[config.mk]
export PLATFORM = asap7
export DESIGN_NAME = mac_result_drain
export DESIGN_NICKNAME = d
export VERILOG_FILES = /design/src/rtl/mac_result_drain.sv
export SDC_FILE = /design/constraint.sdc
export NUM_CORES = 1
export LEC_CHECK = 0
export BUFFER_PORTS_ARGS = -buffer_cell BUFx3_ASAP7_75t_R
export CAP_MARGIN = 0
export CORE_ASPECT_RATIO = 0.7
export CORE_MARGIN = 0.75
export CORE_UTILIZATION = 60
export CORNER = TC
export DETAILED_ROUTE_END_ITERATION = 16
export GPL_TIMING_DRIVEN = 0
export PLACE_DENSITY = 0.8
export SYNTH_ARGS = -nofsm -noshare
export SYNTH_HDL_FRONTEND = slang
export SYNTH_SLANG_ARGS = --single-unit
[constraint.sdc]
# times in ps, capacitances in fF
create_clock -name clk -period 535 [get_ports clk]
set_input_delay 80.25 -clock clk [delete_from_list [all_inputs] [get_ports clk]]
set_output_delay 80.25 -clock clk [all_outputs]
set_load 5 [all_outputs]
[src/rtl/mac_result_drain.sv]
// Buffers whole MAC-array result vectors and serializes them lane by lane onto a valid/ready stream.
// Optional macro MAC_DRAIN_CNT_EN adds vec_cnt_o, a count of fully drained vectors.
module mac_result_drain #(
  parameter int DATA_WIDTH = 16,
  parameter int ARRAY_ROWS = 16,
  parameter int VEC_DEPTH  = 4
) (
  input  logic                                 clk,
  input  logic                                 rst_n,
  input  logic                                 cap_valid_i,
  input  logic [DATA_WIDTH*ARRAY_ROWS-1:0]     mac_result_i,
  output logic                                 cap_ready_o,
  input  logic                                 flush_i,
  output logic                                 out_valid_o,
  input  logic                                 out_ready_i,
  output logic [DATA_WIDTH-1:0]                out_data_o,
  output logic [$clog2(ARRAY_ROWS)-1:0]        out_lane_o,
  output logic                                 out_last_o,
  output logic                                 overflow_o,
  output logic [$clog2(VEC_DEPTH):0]           level_o
`ifdef MAC_DRAIN_CNT_EN
  ,
  output logic [31:0]                          vec_cnt_o
`endif
);

  localparam int PW = $clog2(VEC_DEPTH) + 1;
  localparam int IW = PW - 1;
  localparam int LW = $clog2(ARRAY_ROWS);
  localparam int VW = DATA_WIDTH * ARRAY_ROWS;

  typedef enum logic {IDLE, STREAM} state_t;

  state_t          state_q, state_d;
  logic [PW-1:0]   wr_ptr_q, rd_ptr_q;
  logic [LW-1:0]   lane_cnt_q;
  logic [VW-1:0]   mem_q [VEC_DEPTH];
  logic [VW-1:0]   head_vec;
  logic [DATA_WIDTH-1:0] head_lanes [ARRAY_ROWS];
  logic            full, empty, push, pop_word, last_lane, pop_vec, overflow_q;
  logic [PW-1:0]   level;

  assign full      = (wr_ptr_q[IW-1:0] == rd_ptr_q[IW-1:0]) && (wr_ptr_q[PW-1] != rd_ptr_q[PW-1]);
  assign empty     = (wr_ptr_q == rd_ptr_q);
  assign level     = wr_ptr_q - rd_ptr_q;
  assign push      = cap_valid_i && !full && !flush_i;
  assign pop_word  = (state_q == STREAM) && out_ready_i && !flush_i;
  assign last_lane = (lane_cnt_q == LW'(ARRAY_ROWS - 1));
  assign pop_vec   = pop_word && last_lane;

  assign cap_ready_o = !full;
  assign overflow_o  = overflow_q;
  assign level_o     = level;

  assign head_vec = mem_q[rd_ptr_q[IW-1:0]];
  for (genvar r = 0; r < ARRAY_ROWS; r++) begin : g_lanes
    assign head_lanes[r] = head_vec[r*DATA_WIDTH +: DATA_WIDTH];
  end

  // Vector storage carries no reset; it is only observed through the STREAM state.
  always_ff @(posedge clk) begin
    if (push) begin
      mem_q[wr_ptr_q[IW-1:0]] <= mac_result_i;
    end
  end

  always_ff @(posedge clk or negedge rst_n) begin
    if (!rst_n) begin
      wr_ptr_q   <= '0;
      rd_ptr_q   <= '0;
      lane_cnt_q <= '0;
      overflow_q <= 1'b0;
    end else if (flush_i) begin
      wr_ptr_q   <= '0;
      rd_ptr_q   <= '0;
      lane_cnt_q <= '0;
      overflow_q <= 1'b0;
    end else begin
      if (push) begin
        wr_ptr_q <= wr_ptr_q + PW'(1);
      end
      if (pop_word) begin
        if (last_lane) begin
          lane_cnt_q <= '0;
          rd_ptr_q   <= rd_ptr_q + PW'(1);
        end else begin
          lane_cnt_q <= lane_cnt_q + LW'(1);
        end
      end
      if (cap_valid_i && full) begin
        overflow_q <= 1'b1;
      end
    end
  end

  always_ff @(posedge clk or negedge rst_n) begin
    if (!rst_n) begin
      state_q <= IDLE;
    end else begin
      state_q <= state_d;
    end
  end

  // Leaving STREAM only when the sole stored vector finishes and nothing replaces it.
  always_comb begin
    state_d     = state_q;
    out_valid_o = 1'b0;
    out_data_o  = '0;
    out_lane_o  = '0;
    out_last_o  = 1'b0;
    case (state_q)
      IDLE: begin
        if (push) begin
          state_d = STREAM;
        end
      end
      STREAM: begin
        out_valid_o = 1'b1;
        out_data_o  = head_lanes[lane_cnt_q];
        out_lane_o  = lane_cnt_q;
        out_last_o  = last_lane;
        if (pop_vec && (level == PW'(1)) && !push) begin
          state_d = IDLE;
        end
      end
      default: state_d = IDLE;
    endcase
    if (flush_i) begin
      state_d = IDLE;
    end
    if (empty && !push) begin
      state_d = IDLE;
    end
  end

`ifdef MAC_DRAIN_CNT_EN
  always_ff @(posedge clk or negedge rst_n) begin
    if (!rst_n) begin
      vec_cnt_o <= '0;
    end else if (flush_i) begin
      vec_cnt_o <= '0;
    end else if (pop_vec) begin
      vec_cnt_o <= vec_cnt_o + 32'd1;
    end
  end
`endif

endmodule

# Word-level counts from Yosys, hierarchy flattened
# Memories as Yosys holds them, arrays and structs flattened.
# Index checks and enable logic that the tools add are counted.
# classes
n_addsub	4
magnitude_cmp	1
eq_ne	5
mux	23
n_bitwise	2
reduce_logical	18
# op_table
cell	n
$bmux 16 s4	1
$mux 16	3
$mux 4	4
$mux 3	5
$logic_and 1x1->1	10
$mux 1	9
$reduce_bool 2->1	4
$add 3x1->3 const B	2
$ge 5x5->1 const B	1
$not 4->5	1
$add 4x1->4 const B	1
$eq 4x4->1 const B	1
$eq 3x1->1 const B	1
$eq 3x3->1	1
$logic_not 1->1	3
$sub 3x3->3	1
$eq 2x2->1	1
$pmux 1 s2	1
$reduce_and 2->1	1
$ne 1x1->1	1
$not 1->1	1
# word_totals
reg_bits	12
mem_bits_rw	1024
in_bits	261
out_inout_bits	27
elab_cells	59
n_memories	1
# memory_table
name	depth	word_bits	rd	rd_clocked_by_memory_dff	wr	line_no	rtl
mem_q	4	256	1	0	1	37	logic [VW-1:0] mem_q [VEC_DEPTH];

# Longest topological paths before layout
# Gate-level depths: netlist (run 1).
# logic_depth
word_depth	11
depth_mapped	11
depth_no_buf	7

# Worst setup path after synthesis (run 1)
# Ideal clock, no wire load.
# synth_timing
kind	register to output
start	register rd_ptr_q[1]
end	output port out_data_o[0]
arrival_ps	358.6
required_ps	454.8
path_slack_ps	96.1
stages_incl_launch_ff	9
path_buffers	4
path_cell_list	DFFASRHQNx1 > BUFx3 > BUFx2 > BUFx2 > BUFx2 > OA211x2 > OR4x1 > OA211x2 > AO32x1
# synth_via
elab_chain_len	5
# synth_rtl
item	line_no	rtl
from (decl)	35	logic [PW-1:0] wr_ptr_q, rd_ptr_q;
from (signal assigned)	85	rd_ptr_q <= rd_ptr_q + PW'(1);
$mem_v2 4x256	n/a	
$bmux 16 s4	119	out_data_o = head_lanes[lane_cnt_q];
$mux 16 (not written as such) (2 in series)	119	
$mux 16	111	case (state_q)
to (decl)	16	output logic [DATA_WIDTH-1:0] out_data_o,
# No other way between the ends. The select of a mux whose other input is x is not followed.

# Worst setup path in the final report (run 1)
# layout_timing
start	register rd_ptr_q[1]
end	output port out_data_o[2]
# The elaborated chain is that of the path after synthesis.

==> run metrics, run 1 <==
CP Class=flip-flop to output port; number of remaining DRC errors=0; area grow syn2layout=12.5%; WL M4=5170 um; Synth async-reset ratio=1.16%; adder-cell share of the synthesized area=0.0292%; gr ovfl total=0; final setup vio count=16; root buf cell=BUFx8; CP endpoint kind=output port; GRT Resource Usage Total=21.7%; overall power=8610 uW; first-pass GRT wire length=32,100 um; Yosys cell types=38; via count=56,800; Die H=30.1 um; RePlAce Congestion=0.695; Avg Synthesized Cell Area=0.131 um2; commonest non-fill, non-tap cell in the layout=AO21x1; Die Wd=42.3 um; pwr dens=10,900 nW/um2; compound-cell area share of the yosys netlist=24.8%; Starting DRT DRC Count=1,656; peak supply drop=0.00531 V; Slew Limit Headroom=69.3%; M3 wire length=10,500 um; failing checks=negative setup slack; largest net degree at the start of global routing=27; Reg clk slew, reported paths=25 ps; pre-CTS setup slack=-1.65 ps; #FFs+latches synth=1,036; fin crit period=587 ps; FF-to-FF path depth=11; CTS Sinks=1,036; Least-Margin Pin Slew=98.4 ps; Hold Crit Depth=3; Synth Warn #=1; post-DR wirelength/cell=3.83 um; core area=1160 um2; CP required=455 ps; row count=105; Fin Setup TNS=-723 ps; clk_skew=11.2 ps; P_leak=0.754 uW; Post-layout nets=6,258; Die ar.=1270 um2; post-synthesis simple-gate area fraction=22.1%; XOR/XNOR Fraction of Synth Area=0.206%; Worst-Skew Late Latency=111 ps; IO Pins=288; commonest non-fill, non-tap cells in the layout=AO21x1, DFFHQNx1, NOR2x1; Setup WS post-layout=-52.0 ps; final worst path period share=110%; final hold vios=0; estimated wirelength of the detail-placed design=17,400 um; filler cell count=5,839; 1st-pass router iterations=6; share of cells above drive strength 1=29.3%; H-Tree Depth=2; Critical Path Fanout Max=10; Via density=9.02; Worst EP arrival=507 ps; Routed WL=24,100 um; wl on M2=7220 um; outcome=finished with violations; FMAX=1.70 GHz; largest family of logic cells by synthesized area=compound AO/OA/AOI/OAI gates; worst hold path type=input port to flip-flop; Clock Path Buffers=3; Syn Inst Count=5,361; vias in the first global route=46,800; sequential element share of the synthesized area=43.3%; Final ANT Viol Nets=0; fin. max-slew vios=0; max cap viols=0; Inserted Clock Buffers=50; CP Launch Type=flip-flop; number of buffers added on ports=287; Initial Utilization=60.6%; RSZ-0062 raised after global routing=yes; Mapped Area=700 um2; main flop type after synthesis=DFFHQNx1; TritonCTS clock tree=built; worst hold slack=2.93 ps; Ant. Diodes=0
[sequential cells by signal, indices dropped and copies added, names as in the netlist]
name,count
overflow_o,1
lane_cnt_q,4
state_q,1
mem_q,1024
rd_ptr_q,3
wr_ptr_q,3
[worst paths after layout]
check | from | end | slack, ps
hold / removal | mac_result_i[122] | mem_q[2][122]$_DFFE_PP_ | 3
setup / recovery | rd_ptr_q[1]$_DFFE_PN0P_ | out_data_o[2] | -52
hold reg to reg | mem_q[0][103]$_DFFE_PP_ | mem_q[0][103]$_DFFE_PP_ | 65
min in group asynchronous | rst_n | lane_cnt_q[0]$_DFFE_PN0P_ | 23
max in group asynchronous | rst_n | wr_ptr_q[0]$_DFFE_PN0P_ | 483
setup reg to reg | rd_ptr_q[1]$_DFFE_PN0P_ | mem_q[1][133]$_DFFE_PP_ | 99
[what timing repair did]
| item | 4_1_cts | 5_1_grt |
|---|---|---|
| resized for setup | 260 | 87 |
| hold endpoints to repair | 978 | 1 |
| cloned | 0 | 8 |
| endpoints found under the setup margin | 18 | 18 |
| setup buffers | 4 | 13 |
| hold buffers | 259 | 1 |
| pin swaps | 7 | 29 |
[critical path, stage by stage, from the launching register on]
cell	delay [ps]
DFFASRHQNx1	71
BUFx2	34
BUFx3	40
NAND2x1	13
OA211x2	36
OR3x1	34
OA211x2	43
OR3x1	42
AO32x1	45
BUFx3	29
[through the flow]
step                      cells  instance area (um2)  util [%]
final                      6297                  787      68.1
after global routing       6297                  787      68.1
after CTS                  6275                  782      67.7
after detailed placement   5922                  733      63.5
after global placement     5922                  733      63.5
after floorplan            5372                  701         -
[cells by family (layout without fill, tap and decap cells)]
family                     count (synthesis)  in the layout
adders and majority gates                  1              1
and+or+nand+nor                         1761           1761
other                                      1             12
buffers and inverters                    771           1433
DFF                                     1036           1036
xor gates and xnor gates                   9              9
AOI/OAI and AO/OA                       1782           1782
[layer usage]
layer	global-route usage, %	part of all wire [%]
M7	0	0.0083
M6	0.435	0.53
M5	6.12	4.6
M4	13.2	21
M3	40.4	43
M2	47.2	30
[where the power goes]
| part | internal [uW] | switching, uW | total [uW] | leakage [uW] |
|---|---|---|---|---|
| sequential | 3800 | 650 | 4450 | 0.235 |
| combinational | 1480 | 983 | 2470 | 0.484 |
| clock | 874 | 814 | 1690 | 0.0348 |
[Yosys cell counts (8+ instances only)]
cell | n | area [um2]
AO222x2 | 13 | 2.27
OA21x2 | 24 | 2.45
BUFx2 | 229 | 16.7
NAND2x1 | 329 | 28.8
DFFHQNx1 | 1024 | 299
OR2x2 | 8 | 0.700
AOI22x1 | 20 | 2.92
NOR2x1 | 1017 | 89.0
OR3x1 | 82 | 7.17
OR4x1 | 28 | 2.86
BUFx12f | 96 | 25.2
BUFx3 | 87 | 7.61
BUFx6f | 12 | 1.75
OA211x2 | 321 | 37.4
AO221x1 | 11 | 1.60
AO21x1 | 1275 | 112
AOI221x1 | 9 | 1.84
DFFASRHQNx1 | 12 | 4.55
INVx1 | 344 | 15.0
OAI21x1 | 8 | 0.933
AND2x2 | 251 | 22.0
AO32x1 | 13 | 1.52
AO22x1 | 35 | 4.59
AND3x1 | 30 | 2.62
AOI211x1 | 12 | 2.10
AO21x2 | 30 | 3.06
AND4x1 | 12 | 1.22
[area by class of cell]
cell class | count | area [um2] | share of cell area (%)
flip-flops and latches | 1036 | 303 | 38.5
tie cells | 12 | 0.525 | 0.0667
clock inverters | 3 | 0.248 | 0.0315
inverters | 344 | 15.1 | 1.92
multi-input cells | 3553 | 331 | 42.0
plain buffers | 427 | 60.9 | 7.73
repair buffers | 572 | 46.9 | 5.96
well taps | 263 | 7.67 | 0.974
clock buffers | 87 | 22.4 | 2.84
Power figures use the tool's default switching activity.
==> inputs of run 2 (changes only) <==
--- a/config.mk
+++ b/config.mk
@@ -14,6 +14,7 @@
 export DETAILED_ROUTE_END_ITERATION = 16
 export GPL_TIMING_DRIVEN = 0
 export PLACE_DENSITY = 0.8
+export SETUP_SLACK_MARGIN = 20.0
 export SYNTH_ARGS = -nofsm -noshare
 export SYNTH_HDL_FRONTEND = slang
 export SYNTH_SLANG_ARGS = --single-unit
==> constraint.sdc (replaced) <==
# times in ps, capacitances in fF
create_clock -name clk -period 535 [get_ports clk]
set_input_delay 53.5 -clock clk [delete_from_list [all_inputs] [get_ports clk]]
set_output_delay 53.5 -clock clk [all_outputs]
set_load 5 [all_outputs]
==> run 2 against run 1 <==
The flow finishes with violations (negative hold slack, negative setup slack). Final cell count grew 8.9%. Die area did not move. First-iteration DRC count increased by 5.5%. Global-route usage increased by 0.69 points. Sequential power about the same. Sequential share of layout area down 1.9 points. Count of clock-buffer cells in the layout stayed put. Clock skew grew 0.60 ps. Critical path type unchanged. Largest cell class unchanged.
==> run metrics, run 2 (same netlist as run 1, synthesis figures left out) <==
filler cell count=5,538 (was 5,839); outcome=finished with violations (unchanged); RePlAce Congestion=0.695 (unchanged); fin crit period=566 ps (was 587 ps); CP Class=flip-flop to output port (unchanged); peak supply drop=0.00532 V (was 0.00531 V); Die ar.=1270 um2 (unchanged); final instance area=827 um2 (was 787 um2); Slew Limit Headroom=68.9% (was 69.3%); final worst path period share=106% (was 110%); root buf cell=BUFx8 (unchanged); Worst-Skew Late Latency=109 ps (was 111 ps); core area=1160 um2 (unchanged); vias in the first global route=50,300 (was 46,800); Ant. Diodes=0 (unchanged); share of cells above drive strength 1=35.3% (was 29.3%); Reg clk slew, reported paths=26 ps (was 25 ps); Die H=30.1 um (unchanged); Die Wd=42.3 um (unchanged); estimated wirelength of the detail-placed design=17,400 um (unchanged); pre-CTS setup slack=25.1 ps (was -1.65 ps); Final ANT Viol Nets=0 (unchanged); Routed WL=24,800 um (was 24,100 um); Seq. cell area=303 um2 (unchanged); Setup WS post-layout=-30.7 ps (was -52.0 ps); number of buffers added on ports=287 (unchanged); overall power=8810 uW (was 8610 uW); Critical Path Fanout Max=10 (unchanged); area grow syn2layout=18.2% (was 12.5%); CTS Sinks=1,036 (unchanged); crit-path most repeated cell=BUFx6f; R2R Setup Slk=81 ps (was 99 ps); CP required=482 ps (was 455 ps); P_leak=0.788 uW (was 0.754 uW); Fin Setup TNS=-369 ps (was -723 ps); final hold vios=6 (was 0); GRT Resource Usage Total=22.4% (was 21.7%); clk_skew=11.8 ps (was 11.2 ps); Initial Utilization=60.6% (unchanged); fin. max-slew vios=0 (unchanged); row count=105 (unchanged); CP cell instances=BUFx6f, INVx4, BUFx6f, BUFx6f, OA211x2, OR4x1, OA211x2, AO32x1, BUFx3 (was BUFx2, BUFx3, NAND2x1, OA211x2, OR3x1, OA211x2, OR3x1, AO32x1, BUFx3); CP Launch Type=flip-flop (unchanged); Post-layout nets=6,819 (was 6,258); RSZ-0062 raised after global routing=yes (unchanged); dpl cell area=733 um2 (unchanged); area occupied by multi-input gates=331 um2 (about the same); TritonCTS clock tree=built (unchanged); gr ovfl total=0 (unchanged); via count=59,600 (was 56,800); Slowest-stage cell, CP=DFFASRHQNx1 (unchanged); pwr dens=10,700 nW/um2 (was 10,900 nW/um2); IO Pins=288 (unchanged); CP endpoint kind=output port (unchanged); max cap viols=0 (unchanged); Clock Path Buffers=3 (unchanged); Starting DRT DRC Count=1,747 (was 1,656); 1st-pass router iterations=5 (was 6); Via density=8.69 (was 9.02); worst hold slack=-1.70 ps (was 2.93 ps); number of remaining DRC errors=0 (unchanged); Inserted Clock Buffers=50 (unchanged); commonest non-fill, non-tap cells in the layout=AO21x1, DFFHQNx1, NOR2x1 (unchanged); H-Tree Depth=2 (unchanged); largest net degree at the start of global routing=27 (unchanged); first-pass GRT wire length=33,400 um (was 32,100 um); max FFs per register=1,024 (unchanged); final core utilization=71.6% (was 68.1%); worst hold path type=input port to flip-flop (unchanged); failing checks=negative hold slack, negative setup slack (was negative setup slack); commonest non-fill, non-tap cell in the layout=AO21x1 (unchanged); Least-Margin Pin Slew=99.4 ps (was 98.4 ps); CP peak stage delay=71 ps (about the same); Worst EP arrival=512 ps (was 507 ps); post-DR wirelength/cell=3.61 um (was 3.83 um); FMAX=1.77 GHz (was 1.70 GHz); final setup vio count=16 (unchanged)
run 2: cell count changes in the layout (fill, tap and decap cells not counted), moves of 3 or more:
cell and delta:
BUFx2 +579, BUFx4f +3, BUFx12f -5, BUFx3 -10, NOR2x1 -3, BUFx4 -4, NOR2x2 +3
run 2: where the power goes:
| group | switching [uW] | total [uW] | internal, uW |
|---|---|---|---|
| clock network | 814 | 1690 | 874 |
| registers | 655 | 4460 | 3800 |
| logic | 1040 | 2670 | 1620 |
run 2: repair_timing:
item                                    4_1_cts  5_1_grt
hold buffers                                826        8
pin swaps                                     7       28
gates resized for setup                     260       65
endpoints found under the setup margin       18       18
gates cloned                                  0        3
endpoints found under the hold margin      1042       10
setup buffers                                 4        5
run 2: layout make-up:
cell class / instances / area share [%]
multi-input combinational: 3553 / 40.0
sequential: 1036 / 36.6
timing repair buffer: 1133 / 10.6
buffer: 427 / 7.24
clock buffer: 87 / 2.71
inverter: 344 / 1.83
tap: 263 / 0.927
tie: 12 / 0.0634
clock inverter: 3 / 0.0300
run 2: final timing paths:
| check | start | depth (start not counted) | to |
|---|---|---|---|
| worst max-delay path | rd_ptr_q[1]$_DFFE_PN0P_ | 9 | out_data_o[11] |
| worst min-delay path | mac_result_i[246] | 4 | mem_q[1][246]$_DFFE_PP_ |
| worst max register to register | rd_ptr_q[1]$_DFFE_PN0P_ | 12 | mem_q[1][132]$_DFFE_PP_ |
| worst min register to register | mem_q[0][51]$_DFFE_PP_ | 2 | mem_q[0][51]$_DFFE_PP_ |
| max in group asynchronous | rst_n | 5 | rd_ptr_q[2]$_DFFE_PN0P_ |
| min in group asynchronous | rst_n | 5 | lane_cnt_q[0]$_DFFE_PN0P_ |
run 2: layer usage:
layer	routed length, um	share of wire [%]	up-vias	global-route usage (%)
M7	4	0.016	-	0
M6	92	0.37	6	0.201
M5	1170	4.7	94	6.21
M4	5380	22	1046	13.7
M3	10900	44	7075	42.4
M2	7220	29	31100	48.0
M1	-	-	20200	-
run 2: through the flow:
step           std cells  hold WS (ps)
5_1_grt             6858        0.0908
2_1_floorplan       5372          32.3
4_1_cts             6842        0.0533
3_3_place_gp        5922          54.2
3_5_place_dp        5922          54.1
6_report            6858         -1.70
run 2: worst max-delay path, delay by kind of cell, from the launching register on:
kind | cells | cell delay (ps)
buffers and inverters | 5 | 145
flip-flops | 1 | 71
AO/OA/AOI/OAI | 3 | 122
AND/OR/NAND/NOR | 1 | 49
==> inputs of run 3 (changes only) <==
--- a/config.mk
+++ b/config.mk
@@ -9,11 +9,11 @@
 export CAP_MARGIN = 0
 export CORE_ASPECT_RATIO = 0.7
 export CORE_MARGIN = 0.75
-export CORE_UTILIZATION = 60
+export CORE_UTILIZATION = 61
 export CORNER = TC
 export DETAILED_ROUTE_END_ITERATION = 16
 export GPL_TIMING_DRIVEN = 0
-export PLACE_DENSITY = 0.8
+export PLACE_DENSITY = 0.82
 export SETUP_SLACK_MARGIN = 20.0
 export SYNTH_ARGS = -nofsm -noshare
 export SYNTH_HDL_FRONTEND = slang
==> run 3 against run 2 <==
The flow finishes with violations (negative setup slack). Die area down 1.6%. Routed wire length about the same. Hold slack better by 3.3 ps. Critical path depth up 1. Clock skew down 1.4 ps. Total power about the same. Cell area up 0.43%. Sequential share of layout area down 0.16 points. Non-clock buffer count up 18. Register-to-register slack worse by 7 ps. Sequential power about the same. Setup slack better by 5.3 ps. Critical path type unchanged.
==> run metrics, run 3 (same netlist as run 1, synthesis figures left out) <==
Logic pwr share=30.4% (was 30.3%); IO Pins=288 (unchanged); P_leak=0.799 uW (was 0.788 uW); R2R Setup Slk=74 ps (was 81 ps); peak supply drop=0.00435 V (was 0.00532 V); sequential power share=50.6% (about the same); largest net degree at the start of global routing=27 (unchanged); filler cell count=5,269 (was 5,538); Critical Path Fanout Max=11 (was 10); Worst EP arrival=507 ps (was 512 ps); commonest non-fill, non-tap cells in the layout=AO21x1, DFFHQNx1, NOR2x1 (unchanged); Top Family by Delay on Critical Path=buffers and inverters (unchanged); Reg clk slew, reported paths=27 ps (was 26 ps); Clock Path Buffers=3 (unchanged); 1st-pass router iterations=6 (was 5); fin crit period=560 ps (was 566 ps); Die Wd=42.0 um (was 42.3 um); estimated wirelength of the detail-placed design=17,200 um (was 17,400 um); row count=104 (was 105); Min-Delay Startpoint=mac_result_i[2] (was mac_result_i[246]); FF-to-FF Start=rd_ptr_q[1]$_DFFE_PN0P_ (unchanged); worst hold path type=input port to flip-flop (unchanged); Die ar.=1250 um2 (was 1270 um2); Ant. Diodes=0 (unchanged); area occupied by multi-input gates=331 um2 (about the same); worst reg2reg path endpoint=mem_q[3][133]$_DFFE_PP_ (was mem_q[1][132]$_DFFE_PP_); Initial Utilization=61.7% (was 60.6%); Seq. cell area=303 um2 (unchanged); internal power=6290 uW (was 6300 uW); Slowest-stage cell, CP=DFFASRHQNx1 (unchanged); share of cells above drive strength 1=35.6% (was 35.3%); wl on M2=7040 um (was 7220 um); crit-path most repeated cell=BUFx12f (was BUFx6f); failing checks=negative setup slack (was negative hold slack, negative setup slack); Worst-Skew Late Latency=109 ps (about the same); FMAX=1.78 GHz (was 1.77 GHz); Post-layout nets=6,837 (was 6,819); max FFs per register=1,024 (unchanged); Die H=29.8 um (was 30.1 um); M3 wire length=10,800 um (was 10,900 um); crit path buf inv count=6 (was 5); pwr dens=10,600 nW/um2 (was 10,700 nW/um2); Inserted Clock Buffers=50 (unchanged); H-Tree Depth=2 (unchanged); CP endpoint kind=output port (unchanged); Clock power frac=19.1% (was 19.2%); Final ANT Viol Nets=0 (unchanged); Starting DRT DRC Count=1,685 (was 1,747); via count=59,800 (was 59,600); Via density=8.69 (about the same); TritonCTS clock tree=built (unchanged); GRT Resource Usage Total=22.8% (was 22.4%); FF-to-FF path depth=13 (was 12); max cap viols=0 (unchanged); final worst path period share=105% (was 106%); CTS Sinks=1,036 (unchanged); CP Class=flip-flop to output port (unchanged); post-DR wirelength/cell=3.60 um (was 3.61 um); Hold Path Sink=mem_q[2][2]$_DFFE_PP_ (was mem_q[1][246]$_DFFE_PP_); final instance area=831 um2 (was 827 um2); number of remaining DRC errors=0 (unchanged); Slew Limit Headroom=68.8% (was 68.9%); Switching Share=28.7% (was 28.5%); Setup WS post-layout=-25.4 ps (was -30.7 ps); worst hold slack=1.57 ps (was -1.70 ps); outcome=finished with violations (unchanged); root buf cell=BUFx8 (unchanged); core area=1140 um2 (was 1160 um2); fin. max-slew vios=0 (unchanged); dpl cell area=733 um2 (about the same); number of buffers added on ports=287 (unchanged); first-pass GRT wire length=33,600 um (was 33,400 um); RSZ-0062 raised after global routing=yes (unchanged); Routed WL=24,800 um (about the same); commonest non-fill, non-tap cell in the layout=AO21x1 (unchanged); CP cell instances=BUFx6f, BUFx6f, BUFx12f, BUFx12f, BUFx12f, OA211x2, OR4x1, OA211x2, AO32x1, BUFx3 (was BUFx6f, INVx4, BUFx6f, BUFx6f, OA211x2, OR4x1, OA211x2, AO32x1, BUFx3); gr ovfl total=0 (unchanged); area grow syn2layout=18.7% (was 18.2%); CP Launch Type=flip-flop (unchanged); switching power total=2530 uW (was 2510 uW); CP peak stage delay=67 ps (was 71 ps); Least-Margin Pin Slew=99.7 ps (was 99.4 ps); final setup vio count=16 (unchanged); CP required=482 ps (about the same); Hold Crit Depth=4 (unchanged); WL M4=5470 um (was 5380 um); vias in the first global route=51,000 (was 50,300); RePlAce Congestion=0.710 (was 0.695); clk_skew=10.4 ps (was 11.8 ps); final hold vios=0 (was 6)
[run 3: metrics by stage]
stage	cells	setup TNS (ps)	utilization [%]	worst slack, ps	power (uW)
2_1_floorplan	5372	0	-	123	6540
3_3_place_gp	5920	0	64.6	31.2	6860
3_5_place_dp	5920	0	64.6	29.6	6900
4_1_cts	6861	-102	72.9	-10.3	8710
5_1_grt	6878	-275	73.2	-24.4	8980
6_report	6878	-249	73.2	-25.4	8820
[run 3: what timing repair did]
item                                     CTS  global route
endpoints found under the setup margin    18            17
resized for setup                        333            57
gates cloned                               4             2
pin swaps                                 27            10
hold buffers                             832            13
setup buffers                             11             2
hold endpoints to repair                1042            21
[run 3: power groups by stage]
stage | clock network [uW] | registers (uW) | logic, uW
2_1_floorplan | 0 | 4460 | 2080
3_3_place_gp | 0 | 4520 | 2340
3_5_place_dp | 0 | 4520 | 2370
4_1_cts | 1650 | 4450 | 2610
5_1_grt | 1710 | 4500 | 2770
6_report | 1680 | 4460 | 2680
[run 3: tightest hold or removal path, delay by kind of cell]
kind	cells	cell delay, ps
buffers and inverters	3	53
AO/OA/AOI/OAI	1	23
[run 3: worst max path at each step]
stage / slack [ps] / endpoint / cells past startpoint / from
2_1_floorplan: 123 / out_data_o[0] / 8 / rd_ptr_q[1]$_DFFE_PN0P_
3_3_place_gp: 31 / out_data_o[4] / 9 / rd_ptr_q[1]$_DFFE_PN0P_
3_5_place_dp: 30 / out_data_o[4] / 9 / rd_ptr_q[1]$_DFFE_PN0P_
4_1_cts: -10 / out_data_o[15] / 10 / rd_ptr_q[1]$_DFFE_PN0P_
5_1_grt: -24 / out_data_o[5] / 10 / rd_ptr_q[1]$_DFFE_PN0P_
6_report: -25 / out_data_o[4] / 10 / rd_ptr_q[1]$_DFFE_PN0P_
[run 3: final cells by class]
cell class	instances	share of cell area, %
Clock inverter	10	0.0965
Tie cell	12	0.0632
Tap cell	261	0.916
Sequential cell	1036	36.5
Buffer	427	7.48
Inverter	344	1.82
Timing Repair Buffer	1151	10.7
Multi-Input combinational cell	3553	39.8
Clock buffer	84	2.63
[run 3: routing by layer]
| layer | up-vias | global-route usage [%] | part of all wire [%] |
|---|---|---|---|
| M1 | 20300 | - | - |
| M2 | 30900 | 49.0 | 28 |
| M7 | - | 0 | 0 |
| M4 | 1251 | 13.8 | 22 |
| M3 | 7229 | 42.6 | 44 |
| M5 | 127 | 7.34 | 5.6 |
| M6 | 0 | 0 | 0.47 |
